### src/rtl/narrow_store_pkg.sv
// Shared types and clamp limits for the narrow_store byte serializer.
package narrow_store_pkg;

  typedef enum logic [1:0] {
    S_IDLE = 2'd0,
    S_B0   = 2'd1,
    S_B1   = 2'd2
  } state_t;

  localparam logic [7:0] SAT_S_MAX = 8'h7F;
  localparam logic [7:0] SAT_S_MIN = 8'h80;
  localparam logic [7:0] SAT_U_MAX = 8'hFF;

endpackage

### src/rtl/narrow_store_sat.sv
// narrow_sat: combinational clamp of a 16-bit value to one byte, signed or unsigned.
module narrow_sat
  import narrow_store_pkg::*;
(
  input  logic [15:0] val,
  input  logic        acc_s,
  output logic [7:0]  byte_val,
  output logic        sat
);

  // Returns {sat, byte}.
  function automatic logic [8:0] clamp(input logic signed [15:0] v, input logic s);
    logic [8:0] r;
    if (s) begin
      if (v > 16'sd127)
        r = {1'b1, SAT_S_MAX};
      else if (v < -16'sd128)
        r = {1'b1, SAT_S_MIN};
      else
        r = {1'b0, v[7:0]};
    end else begin
      if ($unsigned(v) > 16'd255)
        r = {1'b1, SAT_U_MAX};
      else
        r = {1'b0, v[7:0]};
    end
    return r;
  endfunction

  logic signed [15:0] val_s;

  always_comb begin
    val_s           = $signed(val);
    {sat, byte_val} = clamp(val_s, acc_s);
  end

endmodule

### src/rtl/narrow_store.sv
// narrow_store: serializes a 16-bit store into one (narrow) or two (word) byte beats.
// Define NARROW_STORE_SAT_EN to clamp narrow stores; otherwise they truncate and sat stays 0.
module narrow_store
  import narrow_store_pkg::*;
#(
  parameter int LITTLE_ENDIAN = 1
) (
  input  logic        clk,
  input  logic        rst,
  input  logic        in_valid,
  output logic        in_ready,
  input  logic [15:0] val,
  input  logic        acc_s,
  input  logic        acc_op,
  output logic        byte_valid,
  input  logic        byte_ready,
  output logic [7:0]  byte_data,
  output logic        byte_last,
  output logic        sat
);

  state_t     state;
  logic       op_q;
  logic [7:0] second_q;
  logic [7:0] narrow_byte;
  logic       narrow_sat_flag;
  logic [7:0] first_word_byte;
  logic [7:0] second_word_byte;

`ifdef NARROW_STORE_SAT_EN
  narrow_sat u_sat (
    .val      (val),
    .acc_s    (acc_s),
    .byte_val (narrow_byte),
    .sat      (narrow_sat_flag)
  );
`else
  // Signedness only matters when clamping.
  assign narrow_byte     = val[7:0];
  assign narrow_sat_flag = acc_s & 1'b0;
`endif

  assign first_word_byte  = (LITTLE_ENDIAN != 0) ? val[7:0]  : val[15:8];
  assign second_word_byte = (LITTLE_ENDIAN != 0) ? val[15:8] : val[7:0];
  assign in_ready         = (state == S_IDLE);

  always_ff @(posedge clk) begin
    if (rst) begin
      state      <= S_IDLE;
      op_q       <= 1'b0;
      second_q   <= 8'h00;
      byte_valid <= 1'b0;
      byte_data  <= 8'h00;
      byte_last  <= 1'b0;
      sat        <= 1'b0;
    end else begin
      case (state)
        S_IDLE: begin
          if (in_valid) begin
            state      <= S_B0;
            op_q       <= acc_op;
            second_q   <= second_word_byte;
            byte_valid <= 1'b1;
            byte_data  <= acc_op ? first_word_byte : narrow_byte;
            byte_last  <= ~acc_op;
            sat        <= acc_op ? 1'b0 : narrow_sat_flag;
          end
        end
        S_B0: begin
          if (byte_ready) begin
            if (op_q) begin
              state     <= S_B1;
              byte_data <= second_q;
              byte_last <= 1'b1;
              sat       <= 1'b0;
            end else begin
              state      <= S_IDLE;
              byte_valid <= 1'b0;
              byte_data  <= 8'h00;
              byte_last  <= 1'b0;
              sat        <= 1'b0;
            end
          end
        end
        S_B1: begin
          if (byte_ready) begin
            state      <= S_IDLE;
            byte_valid <= 1'b0;
            byte_data  <= 8'h00;
            byte_last  <= 1'b0;
            sat        <= 1'b0;
          end
        end
        default: begin
          state      <= S_IDLE;
          byte_valid <= 1'b0;
          byte_data  <= 8'h00;
          byte_last  <= 1'b0;
          sat        <= 1'b0;
        end
      endcase
    end
  end

endmodule

### config.mk
export PLATFORM = ihp-sg13g2
export DESIGN_NAME = narrow_store
export DESIGN_NICKNAME = d
export VERILOG_FILES = /design/src/rtl/narrow_store_pkg.sv /design/src/rtl/narrow_store_sat.sv /design/src/rtl/narrow_store.sv
export SDC_FILE = /design/constraint.sdc
export NUM_CORES = 1
export LEC_CHECK = 0
export BUFFER_PORTS_ARGS = -buffer_cell sg13g2_buf_2
export CAP_MARGIN = 30
export CORE_UTILIZATION = 50
export CTS_CLUSTER_DIAMETER = 120
export DETAILED_ROUTE_END_ITERATION = 8
export PLACE_DENSITY = 0.85
export SETUP_SLACK_MARGIN = 0.3
export SLEW_MARGIN = 10
export SYNTH_ARGS = -nofsm -noshare
export SYNTH_HDL_FRONTEND = slang
export SYNTH_SLANG_ARGS = --single-unit
### constraint.sdc
create_clock -name clk -period 1.3 [get_ports clk]
set_clock_uncertainty 0.1 [all_clocks]
set_input_delay 0.13 -clock clk [delete_from_list [all_inputs] [get_ports clk]]
set_output_delay 0.13 -clock clk [all_outputs]
set_load 0.01 [all_outputs]
==> results of run 1 <==
==> flip-flops by register name (all words and copies together) (netlist names) <==
signal and cells:
byte_data 8, byte_last 1, byte_valid 1, op_q 1, second_q 8, state 2
==> metal layers <==
layer   track usage (%)  routed length, um
Metal2             15.0               2170
Metal3             8.70               1700
Metal4                0                 70
Metal5                0                  0
==> layout by cell type, fill, tap and decap left out <==
master	n
buf_2	39
tiehi	21
a21oi_1	20
dfrbpq_1	19
nand3_1	17
buf_1	13
o21ai_1	11
nor2b_1	10
mux2_1	10
nand2b_1	8
dlygate4sd3_1	8
inv_1	5
or2_1	3
buf_4	3
nand2_1	2
buf_8	2
dfrbpq_2	2
or2_2	1
inv_8	1
mux2_2	1
or3_1	1
nand4_1	1
nor2_1	1
a21o_1	1
and3_1	1
tielo	1
buf_16	1
==> final cells by class <==
cell class	instances	area, um2	share of cell area (%)
sequential	21	1030	36.1
multi-input combinational	88	909	31.8
timing repair buffer	61	670	23.4
tie	22	160	5.58
clock buffer	5	45.4	1.59
inverter	3	29.0	1.01
clock inverter	3	16.3	0.571
==> power breakdown <==
part / internal, mW / switching [mW]
registers: 0.920 / 0.0140
logic: 0.131 / 0.0958
clock network: 0.0837 / 0.141
total: 1.13 / 0.251
==> what timing repair did <==
| action | CTS | global route |
|---|---|---|
| pin swaps | 1 | 7 |
| setup buffers | 6 | 4 |
| resized for setup | 12 | 9 |
| endpoints found under the hold margin | 5 | 4 |
| hold buffers | 4 | 4 |
| endpoints found under the setup margin | 18 | 18 |
==> worst max-delay path, stage by stage (launching register included) <==
cell      delay, ns
dfrbpq_2       0.21
or2_2          0.17
inv_8          0.04
buf_16         0.07
buf_8          0.06
==> worst max-delay path by stage <==
| stage | start | endpoint | slack [ns] |
|---|---|---|---|
| floorplan | state[1] | byte_data[0] | 0.35 |
| global placement | state[1] | byte_data[2] | 0.23 |
| detailed placement | state[1] | byte_data[2] | 0.20 |
| CTS | state[1] | in_ready | 0.30 |
| global route | state[0] | in_ready | 0.26 |
| finish | state[0] | in_ready | 0.32 |
==> cell families after synthesis <==
logic type	Yosys count	share of synthesized area [%]
compound gates	32	13.7
buf+inv	15	9.21
other cells	2	0.676
mux	11	9.30
flops	21	47.9
simple gates	45	19.2
==> through the flow <==
stage / std cells / worst slack (ns) / hold WS [ns] / cell area, um2 / util [%]
final: 203 / 0.318 / 0.0151 / 2860 / 73.0
after global routing: 203 / 0.258 / 0.0172 / 2860 / 73.0
after CTS: 195 / 0.303 / 0.00234 / 2720 / 69.4
after detailed placement: 177 / 0.201 / 0.201 / 2490 / 63.6
after global placement: 177 / 0.233 / 0.197 / 2490 / 63.6
after floorplan: 146 / 0.353 / 0.139 / 2290 / -
==> results.toml, run 1 <==
[setup_path]
critPathMaxFanout = 6
setup.worst_path.class = "flip-flop to primary output"
critPathArrivalTime_ns = 0.75
r2r-start = "state[1]"
r2r_end = "byte_data[6]"
worstPathRequired_ns = 1.07
end_kind = "primary output"
reg2reg_depth = 5
cp-start-kind = "flip-flop"
regToRegSetupSlack_ns = 0.32

[logic_synthesis]
ys_ff_latch = 21
yosysMostFrequentCell = "dfrbpq_1"
synth_top_area_share_pct = 47.9
avgSynthCellArea_um2 = 17.0
yosysTopAreaCell = "dfrbpq_1"
yosys_warnings = 1
yosysUniqueCellTypes = 23
synth_ff_type = "dfrbpq_1"
syn_area_um2 = 2150
synthTopCellsByArea = "dfrbpq_1 48%, mux2_1 9.3%, a21oi_1 8.5%"
synth_commonest_cells = "21 x dfrbpq_1, 20 x a21oi_1, 17 x nand3_1"
ys_seq_area_share_pct = 47.9
synthCells = 126

[drt]
drt_iter0_drc = 48
firstDrtPassIters = 4
drc = 0
wl_per_cell_um = 19.4
wl_mm = 3.94
vias_per_cell = 5.20
postRouteAntennaNets = 0
num_vias = 1055

[grt]
grt_max_degree = 9
grt_pass1_wl_mm = 6.15
antenna_found_initial = 0
grt_pass1_vias = 1084
grt_util_all_layers_pct = 5.73
grt-ovfl-total = 0

[clock_tree]
clk_pin_slew_ns = 0.07
cts_buffers = 5
cts-htree-levels = 2
cts_tree = "done"
cts-root-buf = "buf_2"
clock-sinks = 21
cts.path.max_buffers = 2
clk_latency_ns = 0.20

[layout]
nets = 224
synthToLayoutAreaGrowth_pct = 33.3
fillers = 189
n_antenna_cell = 0
final_layout_size_suffix_gt1_share_pct = 24.6

[floorplanning]
start_util_pct = 54.8
dieArea_um2 = 10100
tap_cells = 0
rows = 16
pin_count = 34
dieWidth_um = 101
core-area_um2 = 3920
die_h_um = 101

[place]
port_buffers = 31
gp_congestion = 0.489
dp_hpwl_mm = 2.92

[min_path]
hold_path_class = "input pin to flip-flop"
hold_path_depth = 3
whs_endpoint = "second_q[6]"
min_from = "val[14]"

[power]
finalPower_mw = 1.39
leakage_nw = 83.7
power_density_nw_per_um2 = 484
ir_drop_uv = 3390

[timing]
rsz0062_at_grt = "yes"
drv_fanout = 0
tightest_slew_ns = 0.149
period_minus_slack_ns = 0.982
hold_viol = 0
fin_crit_sh_pct = 75.5
drv_slew = 0
max_freq_mhz = 1020
setup_viol = 0
slew_headroom_pct = 94.1
setup_tns_ns = 0

[run]
drv_cap = 0

[status]
status = "completed"
No activity file was read; power rests on OpenSTA's default activity.
==> inputs of run 2 (changes only) <==
--- a/config.mk
+++ b/config.mk
@@ -5,12 +5,13 @@
 export SDC_FILE = /design/constraint.sdc
 export NUM_CORES = 1
 export LEC_CHECK = 0
+export ABC_AREA = 1
 export BUFFER_PORTS_ARGS = -buffer_cell sg13g2_buf_2
 export CAP_MARGIN = 30
-export CORE_UTILIZATION = 50
+export CORE_UTILIZATION = 45
 export CTS_CLUSTER_DIAMETER = 120
 export DETAILED_ROUTE_END_ITERATION = 8
-export PLACE_DENSITY = 0.85
+export PLACE_DENSITY = 0.83
 export SETUP_SLACK_MARGIN = 0.3
 export SLEW_MARGIN = 10
 export SYNTH_ARGS = -nofsm -noshare
==> constraint.sdc (replaced) <==
create_clock -name clk -period 0.84 [get_ports clk]
set_clock_uncertainty 0.1 [all_clocks]
set_input_delay 0.084 -clock clk [delete_from_list [all_inputs] [get_ports clk]]
set_output_delay 0.084 -clock clk [all_outputs]
set_load 0.01 [all_outputs]
==> results.toml, run 2 <==
[place]
dp_hpwl_mm = 2.85
gp_congestion = 0.478
place_inst = 178
port_buffers = 31
pre_cts_ws_ns = -0.143

[timing]
max_freq_mhz = 937
slew_headroom_pct = 93.7
drv_fanout = 0
tightest_slew_ns = 0.157
period_minus_slack_ns = 1.07
fin_crit_sh_pct = 127
setup_tns_ns = -4.17
hold_viol = 11
setup_viol = 22
rsz0062_at_grt = "yes"
fin_ws_ns = -0.227
drv_slew = 0
whs_ns = -0.0672

[logic_synthesis]
synthTopCellsByArea = "dfrbpq_1 58%, a21oi_1 8.7%, o21ai_1 7.7%"
avgSynthCellArea_um2 = 16.4
synthCells = 108
yosysMostFrequentCell = "dfrbpq_1"
synth_ff_type = "dfrbpq_1"
yosysUniqueCellTypes = 17
synth_commonest_cells = "21 x dfrbpq_1, 17 x a21oi_1, 15 x inv_1, 15 x o21ai_1, 11 x nand2_1"
ys_ff_latch = 21
yosysTopAreaCell = "dfrbpq_1"
ys_seq_area_share_pct = 57.9
synth_top_area_share_pct = 57.9
syn_area_um2 = 1780
yosys_warnings = 1

[setup_path]
crit_path_top_delay_cell = "dfrbpq_2"
setup.worst_path.class = "flip-flop to flip-flop"
regToRegSetupSlack_ns = -0.23
reg2reg_depth = 7
worstPathRequired_ns = 0.83
cp_common_cell = "buf_8"
crit_family = "buffers and inverters"
r2r-start = "state[1]"
critical_path_buf_inv_count = 3
end_kind = "flip-flop"
cp_slowest_stage_delay_ns = 0.22
cp-start-kind = "flip-flop"
crit_chain = "nor2_2 > nand2_2 > buf_8 > buf_8 > buf_8 > o21ai_1 > a21oi_1"
r2r_end = "second_q[0]"
critPathMaxFanout = 5
critPathArrivalTime_ns = 1.05

[layout]
nets = 233
layout.area.seq_um2 = 1030
multi_input_area_um2 = 602
n_antenna_cell = 0
mostFrequentLayoutCell = "buf_1"
fillers = 160
synthToLayoutAreaGrowth_pct = 55.5
final_cells = 212
final_cell_mix = "39 x buf_1, 38 x buf_2, 21 x tiehi"
reg_top3 = "byte_data: 8 flops, second_q: 8 flops, state: 2 flops"
final_layout_size_suffix_gt1_share_pct = 29.7

[clock_tree]
clock-sinks = 21
clk_latency_ns = 0.20
clk_pin_slew_ns = 0.07
cts-root-buf = "buf_2"
cts_buffers = 5
cts_tree = "done"
cts-htree-levels = 2
cts.path.max_buffers = 2

[floorplanning]
die_h_um = 97.8
start_util_pct = 47.1
rows = 16
dieWidth_um = 97.8
pin_count = 34
dieArea_um2 = 9570
tap_cells = 0
core-area_um2 = 3770

[grt]
grt-ovfl-total = 0
grt_max_degree = 9
grt_util_all_layers_pct = 6.43
grt_pass1_vias = 1051
antenna_found_initial = 0
grt_pass1_wl_mm = 6.50

[drt]
firstDrtPassIters = 4
drt_iter0_drc = 74
postRouteAntennaNets = 0
num_vias = 1099
vias_per_cell = 5.18
wl_per_cell_um = 21.2
wl_mm = 4.49
drc = 0

[power]
leakage_nw = 85.5
power_density_nw_per_um2 = 950
finalPower_mw = 2.62
ir_drop_uv = 11000

[status]
violations = "negative hold slack, negative setup slack"
status = "finished with violations"

[min_path]
hold_path_depth = 2
min_from = "rst"
hold_path_class = "input pin to flip-flop"
whs_endpoint = "state[0]"

[run]
drv_cap = 0
==> run 2: cell types whose count changed after synthesis, moves of 3 or more <==
| cell | change |
|---|---|
| nand3_1 | -14 |
| inv_1 | +13 |
| mux2_1 | -11 |
| nor2b_1 | -10 |
| nand2_1 | +9 |
| nand2b_1 | -8 |
| a22oi_1 | +6 |
| nor2_1 | +5 |
| o21ai_1 | +4 |
| or2_1 | -4 |
| a21oi_1 | -3 |
==> run 2: kinds of logic after synthesis <==
family	after synthesis	share of synthesized area [%]
buffers and inverters	21	8.89
other	2	0.817
flip-flops	21	57.9
AND/OR/NAND/NOR	25	11.5
AO/OA/AOI/OAI	39	20.8
==> run 2: repair_timing <==
| action | CTS | global route |
|---|---|---|
| resized for setup | 12 | 12 |
| setup endpoints to repair | 32 | 32 |
| endpoints found under the hold margin | 10 | 13 |
| setup buffers | 19 | 7 |
| pin swaps | 3 | 5 |
==> run 2: worst max path at each step <==
| stage | from | end | slack, ns | cells after the start |
|---|---|---|---|---|
| after floorplan | state[1] | state[1] | -0.09 | 7 |
| after global placement | state[1] | byte_data[1] | -0.07 | 8 |
| after detailed placement | state[1] | byte_data[3] | -0.14 | 8 |
| after CTS | state[0] | in_ready | -0.16 | 5 |
| after global routing | state[1] | second_q[0] | -0.31 | 7 |
| final | state[1] | second_q[0] | -0.23 | 7 |
==> run 2: power by group <==
group          switching [mW]  internal [mW]
registers              0.0456           1.53
logic                   0.328          0.374
clock network           0.217          0.129
==> run 2: final cells by class <==
cell class | count | share of cell area, %
flip-flops and latches | 21 | 37.5
repair buffers | 82 | 29.6
multi-input cells | 64 | 21.8
tie cells | 22 | 5.78
inverters | 15 | 3.09
clock buffers | 5 | 1.64
clock inverters | 3 | 0.591
==> run 2: routing by layer <==
layer | vias up | track usage (%) | wire length, um
Metal4 | 0 | 0 | 322
Metal2 | 482 | 18.1 | 2550
Metal3 | 57 | 8.82 | 1620
Metal5 | - | 0 | 0
Metal1 | 560 | - | -
==> run 2: per-stage QoR <==
step | area (um2) | hold WS [ns] | util (%)
2_1_floorplan | 1930 | 0.0367 | -
3_3_place_gp | 2360 | 0.138 | 62.4
3_5_place_dp | 2360 | 0.146 | 62.4
4_1_cts | 2630 | -0.0763 | 69.6
5_1_grt | 2760 | -0.105 | 73.2
6_report | 2760 | -0.0672 | 73.2
==> inputs of run 3 (changes only) <==
--- a/config.mk
+++ b/config.mk
@@ -8,10 +8,11 @@
 export ABC_AREA = 1
 export BUFFER_PORTS_ARGS = -buffer_cell sg13g2_buf_2
 export CAP_MARGIN = 30
-export CORE_UTILIZATION = 45
+export CORE_AREA = 18 18 81 84
 export CTS_CLUSTER_DIAMETER = 120
 export DETAILED_ROUTE_END_ITERATION = 8
-export PLACE_DENSITY = 0.83
+export DIE_AREA = 0 0 99 102
+export PLACE_DENSITY = 0.81
 export SETUP_SLACK_MARGIN = 0.3
 export SLEW_MARGIN = 10
 export SYNTH_ARGS = -nofsm -noshare
==> constraint.sdc (replaced) <==
create_clock -name clk -period 1 [get_ports clk]
set_clock_uncertainty 0.1 [all_clocks]
set_input_delay 0.1 -clock clk [delete_from_list [all_inputs] [get_ports clk]]
set_output_delay 0.1 -clock clk [all_outputs]
set_load 0.01 [all_outputs]
==> results.toml, run 3 (same netlist as run 2, synthesis figures left out) <==
[status]
status = "finished with violations"
violations = "negative hold slack, negative setup slack"

[timing]
drv_fanout = 0
period_minus_slack_ns = 1.06
setup_viol = 8
fin_ws_ns = -0.0580
whs_ns = -0.0255
fin_crit_sh_pct = 106
max_freq_mhz = 945
hold_viol = 1
rsz0062_at_grt = "yes"
setup_tns_ns = -0.224
tightest_slew_ns = 0.148
drv_slew = 0
slew_headroom_pct = 94.1

[floorplanning]
core-area_um2 = 4010
start_util_pct = 44.3
pin_count = 34
dieArea_um2 = 10100
tap_cells = 0
rows = 17
die_h_um = 102
dieWidth_um = 99

[drt]
vias_per_cell = 5.01
wl_mm = 3.76
wl_per_cell_um = 18.5
drc = 0
firstDrtPassIters = 4
postRouteAntennaNets = 0
drt_iter0_drc = 63
num_vias = 1018

[layout]
n_antenna_cell = 0
layout.area.seq_um2 = 1040
reg_top3 = "byte_data: 8 flops, second_q: 8 flops, state: 2 flops"
mostFrequentLayoutCell = "buf_2"
final_area_um2 = 2690
final_cells = 203
final_cell_mix = "42 x buf_2, 22 x buf_1, 21 x tiehi"
fillers = 201
synthToLayoutAreaGrowth_pct = 51.3
multi_input_area_um2 = 586
final_layout_size_suffix_gt1_share_pct = 29.1
nets = 224

[clock_tree]
clock-sinks = 21
clk_pin_slew_ns = 0.06
clk_latency_ns = 0.20
cts_tree = "done"
cts_buffers = 5
cts-root-buf = "buf_2"
cts_hold_buf = 8
cts.path.max_buffers = 2
cts-htree-levels = 2

[place]
place_inst = 165
post_dp_cell_area_um2 = 2230
port_buffers = 31
dp_hpwl_mm = 2.69
gp_congestion = 0.470

[power]
finalPower_mw = 2.11
ir_drop_uv = 5130
internal_power_mw = 1.65
net-switching-power_uw = 451
combinationalPowerShare_pct = 23.1
leakage_nw = 101
p_seq_share_pct = 63.2
p_clk_share_pct = 13.7
power_density_nw_per_um2 = 783
sw_frac_of_total_pct = 21.4

[setup_path]
critPathArrivalTime_ns = 1.05
end_kind = "flip-flop"
setup.worst_path.class = "flip-flop to flip-flop"
critPathMaxFanout = 6
cp-start-kind = "flip-flop"
worstPathRequired_ns = 0.99

[grt]
antenna_found_initial = 0
grt_pass1_wl_mm = 5.84
grt_util_all_layers_pct = 5.40
grt_max_degree = 9
grt-ovfl-total = 0
grt_pass1_vias = 987

[run]
drv_cap = 0

[min_path]
hold_path_class = "input pin to flip-flop"
run 3: layout make-up:
type	instances	share of cell area, %
Sequential cell	21	38.6
Timing Repair Buffer	73	28.2
Multi-Input combinational cell	64	21.8
Tie cell	22	5.94
Inverter	15	3.17
Clock buffer	5	1.69
Clock inverter	3	0.608
run 3: worst paths after layout:
path / from / endpoint / depth (start not counted) / slack, ns
worst max-delay path: state[1] / second_q[1] / 7 / -0.06
worst max register to register: state[1] / second_q[1] / 7 / -0.06
worst min register to register: second_q[5] / second_q[5] / 2 / 0.20
worst min-delay path: in_valid / op_q / 2 / -0.03
run 3: stage by stage:
stage	setup slack, ns	utilization [%]
after global placement	0.0467	55.5
after floorplan	0.0715	-
after detailed placement	0.0111	55.5
after global routing	-0.133	67.0
after CTS	0.00136	63.4
final	-0.0580	67.0
run 3: timing repair:
action / in CTS / in global routing
gates resized for setup: 8 / 12
cloned: 0 / 0
setup buffers: 12 / 10
endpoints found under the hold margin: 11 / 1
pin swaps: 7 / 9
setup endpoints to repair: 29 / 32
run 3: power groups by stage:
stage          combinational (mW)  clock (mW)  sequential [mW]
3_3_place_gp                0.321           0             1.34
6_report                    0.487       0.289             1.33
3_5_place_dp                0.329           0             1.35
2_1_floorplan               0.206           0             1.35
5_1_grt                     0.545       0.338             1.34
4_1_cts                     0.416       0.296             1.33
run 3: metal layers:
| metal | wire (um) | vias to the layer above | GRT usage (%) |
|---|---|---|---|
| Metal5 | 0 | - | 0 |
| Metal4 | 228 | 0 | 0 |
| Metal3 | 1350 | 44 | 7.28 |
| Metal2 | 2180 | 434 | 15.1 |
| Metal1 | - | 540 | - |
run 3: critical path, cell delays in order (launching register included):
cell and delay [ns]:
dfrbpq_2 0.22, nor2_2 0.11, nand2_2 0.13, buf_2 0.12
buf_8 0.08, buf_8 0.07, o21ai_1 0.09, a21oi_1 0.04
